==> config.mk <==
export PLATFORM = asap7
export DESIGN_NAME = i2s_tx_master
export DESIGN_NICKNAME = d
export VERILOG_FILES = /design/src/rtl/audio_pkg.sv /design/src/rtl/i2s_clk_gen.sv /design/src/rtl/i2s_tx_master.sv
export SDC_FILE = /design/constraint.sdc
export NUM_CORES = 1
export LEC_CHECK = 0
export ABC_AREA = 1
export BUFFER_PORTS_ARGS = -buffer_cell BUFx2_ASAP7_75t_R
export CELL_PAD_IN_SITES_DETAIL_PLACEMENT = 0
export CELL_PAD_IN_SITES_GLOBAL_PLACEMENT = 1
export CORE_MARGIN = 2.5
export CORE_UTILIZATION = 30
export CORNER = TC
export DETAILED_ROUTE_END_ITERATION = 16
export HOLD_SLACK_MARGIN = 15.0
export PLACE_DENSITY = 0.64
export SLEW_MARGIN = 15
export SYNTH_ARGS = -nofsm -noshare
export SYNTH_HDL_FRONTEND = slang
export SYNTH_HIERARCHICAL = 1
export SYNTH_MINIMUM_KEEP_SIZE = 0
export SYNTH_SLANG_ARGS = --single-unit
==> constraint.sdc <==
# times in ps, capacitances in fF
create_clock -name CLK -period 370 [get_ports CLK]
set_clock_uncertainty 5 [all_clocks]
set_input_delay 74 -clock CLK [delete_from_list [all_inputs] [get_ports CLK]]
set_output_delay 74 -clock CLK [all_outputs]
set_load 2 [all_outputs]
==> src/rtl/audio_pkg.sv <==
// Shared audio constants and elaboration-time parameter checks.
package audio_pkg;

    localparam int unsigned FMT_I2S = 0;
    localparam int unsigned FMT_LJ  = 1;

    // A sample must fit inside its slot.
    function automatic bit slot_fits(input int unsigned sample_w, input int unsigned slot_w);
        return (sample_w >= 1) && (slot_w >= sample_w);
    endfunction

    // The BCLK divider needs at least one CLK cycle per half-period.
    function automatic bit div_ok(input int unsigned clk_div);
        return clk_div >= 1;
    endfunction

    // Only the I2S and left-justified framings exist.
    function automatic bit fmt_ok(input int unsigned fmt);
        return (fmt == FMT_I2S) || (fmt == FMT_LJ);
    endfunction

endpackage

==> src/rtl/i2s_clk_gen.sv <==
// BCLK generator: divides CLK by 2*CLK_DIV and flags the BCLK falling event.
module i2s_clk_gen
    import audio_pkg::*;
#(
    parameter int unsigned CLK_DIV = 4
) (
    input  logic CLK,
    input  logic RESET,
    output logic o_bclk,
    output logic o_fall_c
);

    localparam int unsigned DIV_W = (CLK_DIV > 1) ? $clog2(CLK_DIV) : 1;

    logic [DIV_W-1:0] r_div_cnt;
    logic             r_bclk;
    logic             w_tc;

    assign w_tc     = (r_div_cnt == DIV_W'(CLK_DIV - 1));
    assign o_fall_c = w_tc & r_bclk;
    assign o_bclk   = r_bclk;

    // Half-period counter; BCLK toggles at each terminal count.
    always_ff @(posedge CLK) begin
        if (RESET) begin
            r_div_cnt <= '0;
            r_bclk    <= 1'b0;
        end else if (w_tc) begin
            r_div_cnt <= '0;
            r_bclk    <= ~r_bclk;
        end else begin
            r_div_cnt <= r_div_cnt + DIV_W'(1);
        end
    end

endmodule

==> src/rtl/i2s_tx_master.sv <==
// I2S / left-justified stereo DAC transmitter, BCLK/LRCLK master, with a one-frame sample buffer.
module i2s_tx_master
    import audio_pkg::*;
#(
    parameter int unsigned SAMPLE_WIDTH  = 16,
    parameter int unsigned SLOT_WIDTH    = 32,
    parameter int unsigned CLK_DIV       = 4,
    parameter int unsigned FORMAT        = FMT_I2S,
    parameter int unsigned MUTE_ON_UNDER = 1
) (
    input  logic                    CLK,
    input  logic                    RESET,
    input  logic                    s_valid,
    output logic                    s_ready,
    input  logic [SAMPLE_WIDTH-1:0] s_left,
    input  logic [SAMPLE_WIDTH-1:0] s_right,
    output logic                    BCLK,
    output logic                    LRCLK,
    output logic                    DACDAT,
    output logic                    frame_start,
    output logic                    underrun
);

    localparam int unsigned FRAME_BITS = 2 * SLOT_WIDTH;
    localparam int unsigned POS_W      = $clog2(FRAME_BITS);
    localparam int unsigned LAST_POS   = FRAME_BITS - 1;

    // Reject impossible configurations at elaboration.
    if (!slot_fits(SAMPLE_WIDTH, SLOT_WIDTH)) begin : g_err_slot
        $error("i2s_tx_master: SLOT_WIDTH must be >= SAMPLE_WIDTH");
    end
    if (!div_ok(CLK_DIV)) begin : g_err_div
        $error("i2s_tx_master: CLK_DIV must be >= 1");
    end
    if (!fmt_ok(FORMAT)) begin : g_err_fmt
        $error("i2s_tx_master: FORMAT must be FMT_I2S or FMT_LJ");
    end

    logic                    w_bclk;
    logic                    w_fall_c;
    logic                    w_load_c;
    logic                    w_accept_c;
    logic                    w_buf_full_nxt;
    logic [POS_W-1:0]        w_pos_next;
    logic [POS_W-1:0]        w_bit_idx;
    logic [FRAME_BITS-1:0]   w_stream;
    logic                    w_stream_bit;
    logic [SAMPLE_WIDTH-1:0] w_frame_left_nxt;
    logic [SAMPLE_WIDTH-1:0] w_frame_right_nxt;
    logic [SAMPLE_WIDTH-1:0] w_src_left;
    logic [SAMPLE_WIDTH-1:0] w_src_right;

    logic [SAMPLE_WIDTH-1:0] r_buf_left;
    logic [SAMPLE_WIDTH-1:0] r_buf_right;
    logic                    r_buf_full;
    logic                    r_s_ready;
    logic [SAMPLE_WIDTH-1:0] r_frame_left;
    logic [SAMPLE_WIDTH-1:0] r_frame_right;
    logic [POS_W-1:0]        r_pos;
    logic                    r_lrclk;
    logic                    r_dacdat;
    logic                    r_frame_start;
    logic                    r_underrun;

    i2s_clk_gen #(
        .CLK_DIV (CLK_DIV)
    ) u_clk_gen (
        .CLK      (CLK),
        .RESET    (RESET),
        .o_bclk   (w_bclk),
        .o_fall_c (w_fall_c)
    );

    assign w_pos_next = (r_pos == POS_W'(LAST_POS)) ? '0 : r_pos + POS_W'(1);
    assign w_load_c   = w_fall_c & (r_pos == POS_W'(LAST_POS));
    assign w_accept_c = s_valid & r_s_ready;

    // Buffer occupancy after this cycle: a load drains it, an accept fills it (never both).
    always_comb begin
        w_buf_full_nxt = r_buf_full;
        if (w_load_c && r_buf_full) begin
            w_buf_full_nxt = 1'b0;
        end else if (w_accept_c) begin
            w_buf_full_nxt = 1'b1;
        end
    end

    // Frame register contents after this cycle, including underrun mute/repeat.
    always_comb begin
        w_frame_left_nxt  = r_frame_left;
        w_frame_right_nxt = r_frame_right;
        if (w_load_c) begin
            if (r_buf_full) begin
                w_frame_left_nxt  = r_buf_left;
                w_frame_right_nxt = r_buf_right;
            end else if (MUTE_ON_UNDER != 0) begin
                w_frame_left_nxt  = '0;
                w_frame_right_nxt = '0;
            end
        end
    end

    // Bit mux: LJ shows the new position of the (possibly just loaded) frame; I2S lags one bit
    // and so still shows the outgoing frame's last bit at position 0.
    always_comb begin
        w_bit_idx   = '0;
        w_src_left  = r_frame_left;
        w_src_right = r_frame_right;
        if (FORMAT == FMT_LJ) begin
            w_bit_idx   = w_pos_next;
            w_src_left  = w_frame_left_nxt;
            w_src_right = w_frame_right_nxt;
        end else begin
            w_bit_idx = (w_pos_next == '0) ? POS_W'(LAST_POS) : w_pos_next - POS_W'(1);
        end
        w_stream = '0;
        for (int i = 0; i < int'(SAMPLE_WIDTH); i++) begin
            w_stream[i]                   = w_src_left[int'(SAMPLE_WIDTH) - 1 - i];
            w_stream[int'(SLOT_WIDTH) + i] = w_src_right[int'(SAMPLE_WIDTH) - 1 - i];
        end
    end

    assign w_stream_bit = w_stream[w_bit_idx];

    // Sample buffer and ready handshake.
    always_ff @(posedge CLK) begin
        if (RESET) begin
            r_buf_left  <= '0;
            r_buf_right <= '0;
            r_buf_full  <= 1'b0;
            r_s_ready   <= 1'b0;
        end else begin
            if (w_accept_c) begin
                r_buf_left  <= s_left;
                r_buf_right <= s_right;
            end
            r_buf_full <= w_buf_full_nxt;
            r_s_ready  <= ~w_buf_full_nxt;
        end
    end

    // Frame register, slot position, LRCLK/DACDAT and the load/underrun pulses.
    always_ff @(posedge CLK) begin
        if (RESET) begin
            r_frame_left  <= '0;
            r_frame_right <= '0;
            r_pos         <= POS_W'(LAST_POS);
            r_lrclk       <= 1'b0;
            r_dacdat      <= 1'b0;
            r_frame_start <= 1'b0;
            r_underrun    <= 1'b0;
        end else begin
            r_frame_left  <= w_frame_left_nxt;
            r_frame_right <= w_frame_right_nxt;
            r_frame_start <= w_load_c;
            r_underrun    <= w_load_c & ~r_buf_full;
            if (w_fall_c) begin
                r_pos    <= w_pos_next;
                r_lrclk  <= (w_pos_next >= POS_W'(SLOT_WIDTH));
                r_dacdat <= w_stream_bit;
            end
        end
    end

    assign s_ready     = r_s_ready;
    assign BCLK        = w_bclk;
    assign LRCLK       = r_lrclk;
    assign DACDAT      = r_dacdat;
    assign frame_start = r_frame_start;
    assign underrun    = r_underrun;

endmodule

==> impl_metrics.csv, run 1 <==
group,metric,value,unit
sta,worstMarginPinSlew,129,ps
place,dpl.hpwl,712,um
power,power.density,8090,nW/um^2
sta,rsz0062_at_grt,"false",
sta,fin_crit_sh,0.921,
worst_hold_path,holdCritPathClass,"in -> reg",
layout,fin_nets,501,
place,place_ws,32.1,ps
synthesis,ys_ff_latch,79,
synthesis,yosys_warnings,33,
detailed_routing,finalWirelength,976,um
power,combPwrFrac,0.106,
synthesis,synth_common_cells,"DFFHQNx1, OA21x2, INVx1, NAND2x1, NOR2x1",
detailed_routing,wire_per_inst,1.71,um
clock_tree,clk_pin_slew_worst_paths,27,ps
clock_tree,htreeDepth,3,
power,peakVddDrop,1.80,mV
clock_tree,postCtsSetupBuffers,0,
sta,fmax,2930,MHz
sta,slew_viol_final,0,
layout,final_cell_area,63.4,sq um
global_routing,grt_max_degree,51,
status,status,"completed",
flow_run,max_cap_viol_count,0,
clock_tree,cts_root_buffer,"BUFx4",
detailed_routing,wl_m4,60,um
detailed_routing,wl_m2,417,um
synthesis,syn_avg_cell_area,0.132,sq um
floorplan,rows,50,
clock_tree,clock_latency,65,ps
sta,setup-tns-final,0,ps
power,switching_share,0.255,
clock_tree,ctsResizeCount,0,
detailed_routing,drt_iter0_drc,42,
clock_tree,cts_buffer_depth,2,
layout,synthToLayoutAreaGrowth,11.1,%
power,p_int,382,uW
global_routing,gr-total-overflow,0,
detailed_routing,first_pass_iters,2,
sta,maxSlewHeadroom,0.598,
floorplan,io-pin-count,41,
layout,drive_gt1_frac,0.342,
power,pwr-share-clk,0.369,
synthesis,synthDominantCellAreaShare,0.404,
synthesis,syn_area,57.1,sq um
synthesis,yosysMostFrequentCell,"DFFHQNx1",
floorplan,initial_utilization,0.308,
floorplan,die_area,353,sq um
floorplan,die_h,18.8,um
clock_tree,cts_buffers,9,
clock_tree,hold_buffers,0,
place,placed_cell_area,61.3,sq um
place,gp_congestion,0.511,
global_routing,grt_pass1_wl,1.61,mm
sta,period_needed,341,ps
synthesis,synth_area_leaders,"DFFHQNx1, OA21x2, AOI21x1",
sta,setup_violations,0,
synthesis,synth-main-ff-cell,"DFFHQNx1",
power,switching_power,131,uW
power,leakage,57.6,nW
worst_setup_path,worstPathArrival,387,ps
layout,fill_cells,908,
clock_tree,numClockSinks,79,
global_routing,groute.usage.overall,0.0355,
worst_setup_path,cp.required,416,ps
sta,worst_slack,29.1,ps
sta,whs,23.0,ps
detailed_routing,viasPerCell,5.87,
power,power_frac_seq,0.526,
detailed_routing,drc_errors,0,
floorplan,die_width,18.8,um
worst_setup_path,endpoint_kind,"register",
global_routing,first_global_vias,3440,
place,portBuffers,40,
synthesis,ys_types,29,
detailed_routing,dr_total_vias,3350,
synthesis,synth_largest_area_cell,"DFFHQNx1",
worst_setup_path,criticalPathCategory,"reg -> reg",
synthesis,netlist_instances,432,
floorplan,core,185,sq um
clock_tree,cts_tree,"done",
layout,multiInputGateArea,28.6,sq um
detailed_routing,route.m3.wl,440,um
detailed_routing,ant_nets,0,
synthesis,synth-async-reset-ratio,0,
worst_setup_path,start_kind,"register",
sta,finalHoldViolCount,0,
layout,n_antenna_cell,0,
layout,regArea,23.0,sq um
worst_setup_path,worstPathMaxFanout,16,
synthesis,ys_seq_area_frac,0.404,
synthesis,syn-num-nets,467,
power,fin_total_pwr,513,uW
==> per-layer routing <==
layer  GRT usage  share of wire
M4        0.0153          0.061
M6             0              0
M3        0.0655           0.45
M7             0              0
M2        0.0767           0.43
M5        0.0173          0.058
==> critical path: stages (launching register included) <==
cell      delay [ps]
DFFHQNx1          73
NOR2x1            23
AND2x2            29
NAND2x2           13
NOR2x2            18
AND3x4            32
AND3x4            43
INVx4             30
NAND2x1           24
AND3x1            31
==> area by class of cell <==
type,count,area share
Sequential cell,79,0.363
Clock buffer,12,0.0264
Timing Repair Buffer,52,0.0635
Inverter,59,0.0428
Tap cell,100,0.0460
Clock inverter,4,0.00621
Multi-Input combinational cell,265,0.452
==> registers in the layout (all words and copies together) (netlist names) <==
register	count
DACDAT	1
LRCLK	1
frame_start	1
r_buf_full	1
r_buf_left	16
r_buf_right	16
r_frame_left	16
r_frame_right	16
r_pos	6
s_ready	1
u_clk_gen/o_bclk	1
u_clk_gen/r_div_cnt	2
underrun	1
==> cells in the final DEF, fill, tap and decap left out, types with 2 or more instances in the layout <==
cell      synthesis  routed
AND3x1            2       2
AND3x4            2       2
OAI21x1          12      12
AND2x2           17      17
NAND3x1          24      24
INVx1            54      54
OA21x2           55      55
NOR2x1           38      38
NAND2x1          42      42
AOI21x1          36      36
INVx2             2       2
BUFx4             0       9
DFFHQNx1         79      79
INVx3             2       3
AOI211x1          8       8
BUFx3             2      11
OA211x2          10      10
AO21x1           12      12
INVx5             0       2
BUFx2            21      40
==> cell families after synthesis <==
family | share of synthesized area
XOR/XNOR | 0.00281
AND/OR/NAND/NOR | 0.235
flip-flops | 0.404
buffers and inverters | 0.0943
AO/OA/AOI/OAI | 0.264
==> power by group through the flow <==
stage	clock, mW	sequential (mW)	combinational (mW)
2_1_floorplan	0	0.280	0.0451
3_3_place_gp	0	0.280	0.0545
3_5_place_dp	0	0.280	0.0549
4_1_cts	0.193	0.270	0.0551
5_1_grt	0.200	0.270	0.0577
6_report	0.189	0.269	0.0542
==> path summary, 6_finish.rpt <==
check / startpoint / end / slack (ps) / depth (start not counted)
setup / recovery: u_clk_gen/r_div_cnt[0] / s_ready / 29 / 9
setup reg to reg: u_clk_gen/r_div_cnt[0] / s_ready / 29 / 9
hold reg to reg: DACDAT / DACDAT / 61 / 3
hold / removal: s_left[8] / r_buf_left[8] / 23 / 2
==> metrics by stage <==
| step | util | cells |
|---|---|---|
| floorplan | - | 432 |
| global placement | 0.331 | 555 |
| detailed placement | 0.331 | 555 |
| CTS | 0.342 | 571 |
| global route | 0.342 | 571 |
| finish | 0.342 | 571 |
Power figures use the tool's default switching activity.
==> run 2, diff against run 1 <==
--- a/config.mk
+++ b/config.mk
@@ -5,7 +5,7 @@
 export SDC_FILE = /design/constraint.sdc
 export NUM_CORES = 1
 export LEC_CHECK = 0
-export ABC_AREA = 1
+export ABC_AREA = 0
 export BUFFER_PORTS_ARGS = -buffer_cell BUFx2_ASAP7_75t_R
 export CELL_PAD_IN_SITES_DETAIL_PLACEMENT = 0
 export CELL_PAD_IN_SITES_GLOBAL_PLACEMENT = 1
@@ -14,10 +14,8 @@
 export CORNER = TC
 export DETAILED_ROUTE_END_ITERATION = 16
 export HOLD_SLACK_MARGIN = 15.0
-export PLACE_DENSITY = 0.64
+export PLACE_DENSITY = 0.63
 export SLEW_MARGIN = 15
 export SYNTH_ARGS = -nofsm -noshare
 export SYNTH_HDL_FRONTEND = slang
-export SYNTH_HIERARCHICAL = 1
-export SYNTH_MINIMUM_KEEP_SIZE = 0
 export SYNTH_SLANG_ARGS = --single-unit
==> run 2 against run 1 <==
Critical endpoint is now r_frame_left[6]. Critical path depth decreased by 4. Combinational power shrank 19%. Power decreased by 10%. Sequential power about the same. Non-clock buffer count shrank 2. Routed wire length decreased by 1.7%. Core utilization shrank 0.42 points. Worst hold slack better by 12 ps. Flip-flop and latch count unchanged.
==> impl_metrics.csv, run 2 <==
group,metric,value,unit
sta,setup-tns-final,0,ps
power,leakage,53.9,nW
floorplan,core,170,sq um
worst_setup_path,cpMaxStageDelayCell,"OR3x2",
synthesis,syn_area,52.0,sq um
sta,whs,34.9,ps
clock_tree,cts_buffers,9,
sta,setup_violations,0,
detailed_routing,wire_per_inst,1.91,um
sta,worst_slack,54.9,ps
worst_hold_path,holdPathStages,2,
synthesis,ys_seq_area_frac,0.443,
place,place_ws,56.8,ps
worst_setup_path,endpoint_kind,"register",
synthesis,syn-num-nets,408,
place,portBuffers,40,
detailed_routing,viasPerCell,6.25,
worst_setup_path,path_buf_inv,0,
detailed_routing,route.m3.wl,443,um
worst_setup_path,r2r_setup_slack,55,ps
synthesis,yosysMostFrequentCell,"DFFHQNx1",
power,peakVddDrop,1.73,mV
clock_tree,hold_buffers,0,
status,status,"completed",
synthesis,synth-main-ff-cell,"DFFHQNx1",
worst_setup_path,crit_chain,"OR5x1 > OR3x2 > OR3x1 > OA21x2 > NOR2x2",
clock_tree,ctsResizeCount,0,
layout,drive_gt1_frac,0.457,
clock_tree,postCtsSetupBuffers,0,
layout,synthToLayoutAreaGrowth,10.5,%
place,gp_congestion,0.513,
worst_setup_path,rr_worst_depth,5,
detailed_routing,dr_total_vias,3143,
place,placed_cell_area,56.0,sq um
synthesis,synth_area_leaders,"DFFHQNx1, NAND2x1, OA211x2",
detailed_routing,drc_errors,0,
power,power.density,8010,nW/um^2
synthesis,synth_largest_area_cell,"DFFHQNx1",
global_routing,gr-total-overflow,0,
flow_run,max_cap_viol_count,0,
sta,period_needed,315,ps
worst_hold_path,hold_start,"s_left[6]",
layout,fin_nets,438,
clock_tree,cts_tree,"done",
sta,rsz0062_at_grt,"false",
global_routing,groute.usage.overall,0.0368,
layout,final_cell_mix,"DFFHQNx1, NAND2x1, BUFx2",
sta,fin_crit_sh,0.851,
synthesis,netlist_instances,373,
layout,fill_cells,822,
place,dpl.hpwl,669,um
worst_setup_path,r2r-end,"r_frame_left[6]",
worst_setup_path,cp.required,415,ps
detailed_routing,ant_nets,0,
floorplan,die_h,18.2,um
detailed_routing,finalWirelength,959,um
clock_tree,cts_root_buffer,"BUFx4",
clock_tree,cts_buffer_depth,2,
worst_setup_path,worstPathMaxFanout,35,
detailed_routing,first_pass_iters,4,
detailed_routing,drt_iter0_drc,115,
clock_tree,htreeDepth,3,
synthesis,ys_ff_latch,79,
layout,fin_util,0.338,
global_routing,grt_pass1_wl,1.52,mm
clock_tree,clock_latency,64,ps
floorplan,die_width,18.2,um
sta,finalHoldViolCount,0,
synthesis,syn_avg_cell_area,0.140,sq um
detailed_routing,wl_m4,59,um
global_routing,first_global_vias,3067,
worst_hold_path,holdCritPathClass,"in -> reg",
sta,slew_viol_final,0,
layout,final_cell_area,57.5,sq um
synthesis,synth-async-reset-ratio,0,
worst_setup_path,worstReg2RegStart,"r_pos[3]",
floorplan,die_area,330,sq um
floorplan,initial_utilization,0.306,
worst_setup_path,crit_family,"simple AND/OR/NAND/NOR gates",
worst_hold_path,hold_end,"r_buf_left[6]",
sta,fmax,3170,MHz
worst_setup_path,start_kind,"register",
worst_setup_path,critPathMaxStageDelay,81,ps
sta,worstMarginPinSlew,144,ps
synthesis,yosys_warnings,1,
floorplan,io-pin-count,41,
sta,maxSlewHeadroom,0.550,
synthesis,ys_types,27,
clock_tree,numClockSinks,79,
floorplan,rows,48,
layout,n_antenna_cell,0,
layout,layout_commonest_cell,"DFFHQNx1",
global_routing,grt_max_degree,66,
clock_tree,clk_pin_slew_worst_paths,23,ps
detailed_routing,wl_m2,395,um
worst_setup_path,criticalPathCategory,"reg -> reg",
synthesis,synthDominantCellAreaShare,0.443,
synthesis,synth_common_cells,"DFFHQNx1, NAND2x1, OA211x2, OR3x1, OA21x2",
worst_setup_path,worstPathArrival,360,ps
## run 2: changes by cell type in the layout (fill, tap and decap cells not counted), moves of 17 or more
cell	delta
OR3x1	+37
AOI21x1	-36
INVx1	-36
OA211x2	+30
NOR2x1	-28
NOR2x2	+26
NAND3x1	-24
OA21x2	-21
NAND2x1	+17
## run 2: how the worst max path moves through the flow
stage | end | slack, ps | cells past startpoint | from
2_1_floorplan | r_frame_left[10] | 84 | 7 | r_pos[2]
3_3_place_gp | r_frame_left[6] | 62 | 5 | r_pos[3]
3_5_place_dp | r_frame_right[10] | 57 | 5 | r_pos[3]
4_1_cts | r_frame_right[10] | 58 | 5 | r_pos[3]
5_1_grt | r_frame_left[5] | 46 | 5 | r_pos[3]
6_report | r_frame_left[6] | 55 | 5 | r_pos[3]
## run 2: layout make-up
class                   count  area (sq um)  share of cell area
inverters                  19         0.875              0.0152
flip-flops and latches     79          23.0               0.401
well taps                  96          2.80              0.0487
multi-input cells         244          25.4               0.441
repair buffers             50          3.97              0.0689
clock buffers              15          1.49              0.0259
## run 2: per-layer routing
| metal | track usage | part of all wire | vias to the layer above |
|---|---|---|---|
| M5 | 0.0230 | 0.063 | 2 |
| M6 | 0 | 0 | 0 |
| M7 | 0 | 0 | - |
| M4 | 0.0137 | 0.062 | 44 |
| M2 | 0.0776 | 0.41 | 1680 |
| M3 | 0.0668 | 0.46 | 91 |
| M1 | - | - | 1326 |
## run 2: cells by family (layout without fill, tap and decap cells)
group / after synthesis / after routing / synth area share
compound gates: 89 / 89 / 0.190
flops: 79 / 79 / 0.443
simple gates: 152 / 152 / 0.288
xor+xnor: 3 / 3 / 0.00925
buf+inv: 50 / 84 / 0.0700
## run 2: per-stage QoR
| stage | std cells | total power [mW] |
|---|---|---|
| final | 503 | 0.461 |
| after global routing | 503 | 0.476 |
| after global placement | 488 | 0.325 |
| after detailed placement | 488 | 0.325 |
| after floorplan | 373 | 0.315 |
| after CTS | 503 | 0.465 |
## run 2: power breakdown
group | total, mW | internal, mW | switching [mW]
Clock | 0.147 | 0.0663 | 0.0808
Sequential | 0.270 | 0.263 | 0.00650
Combinational | 0.0439 | 0.0213 | 0.0225
Total | 0.461 | 0.351 | 0.110
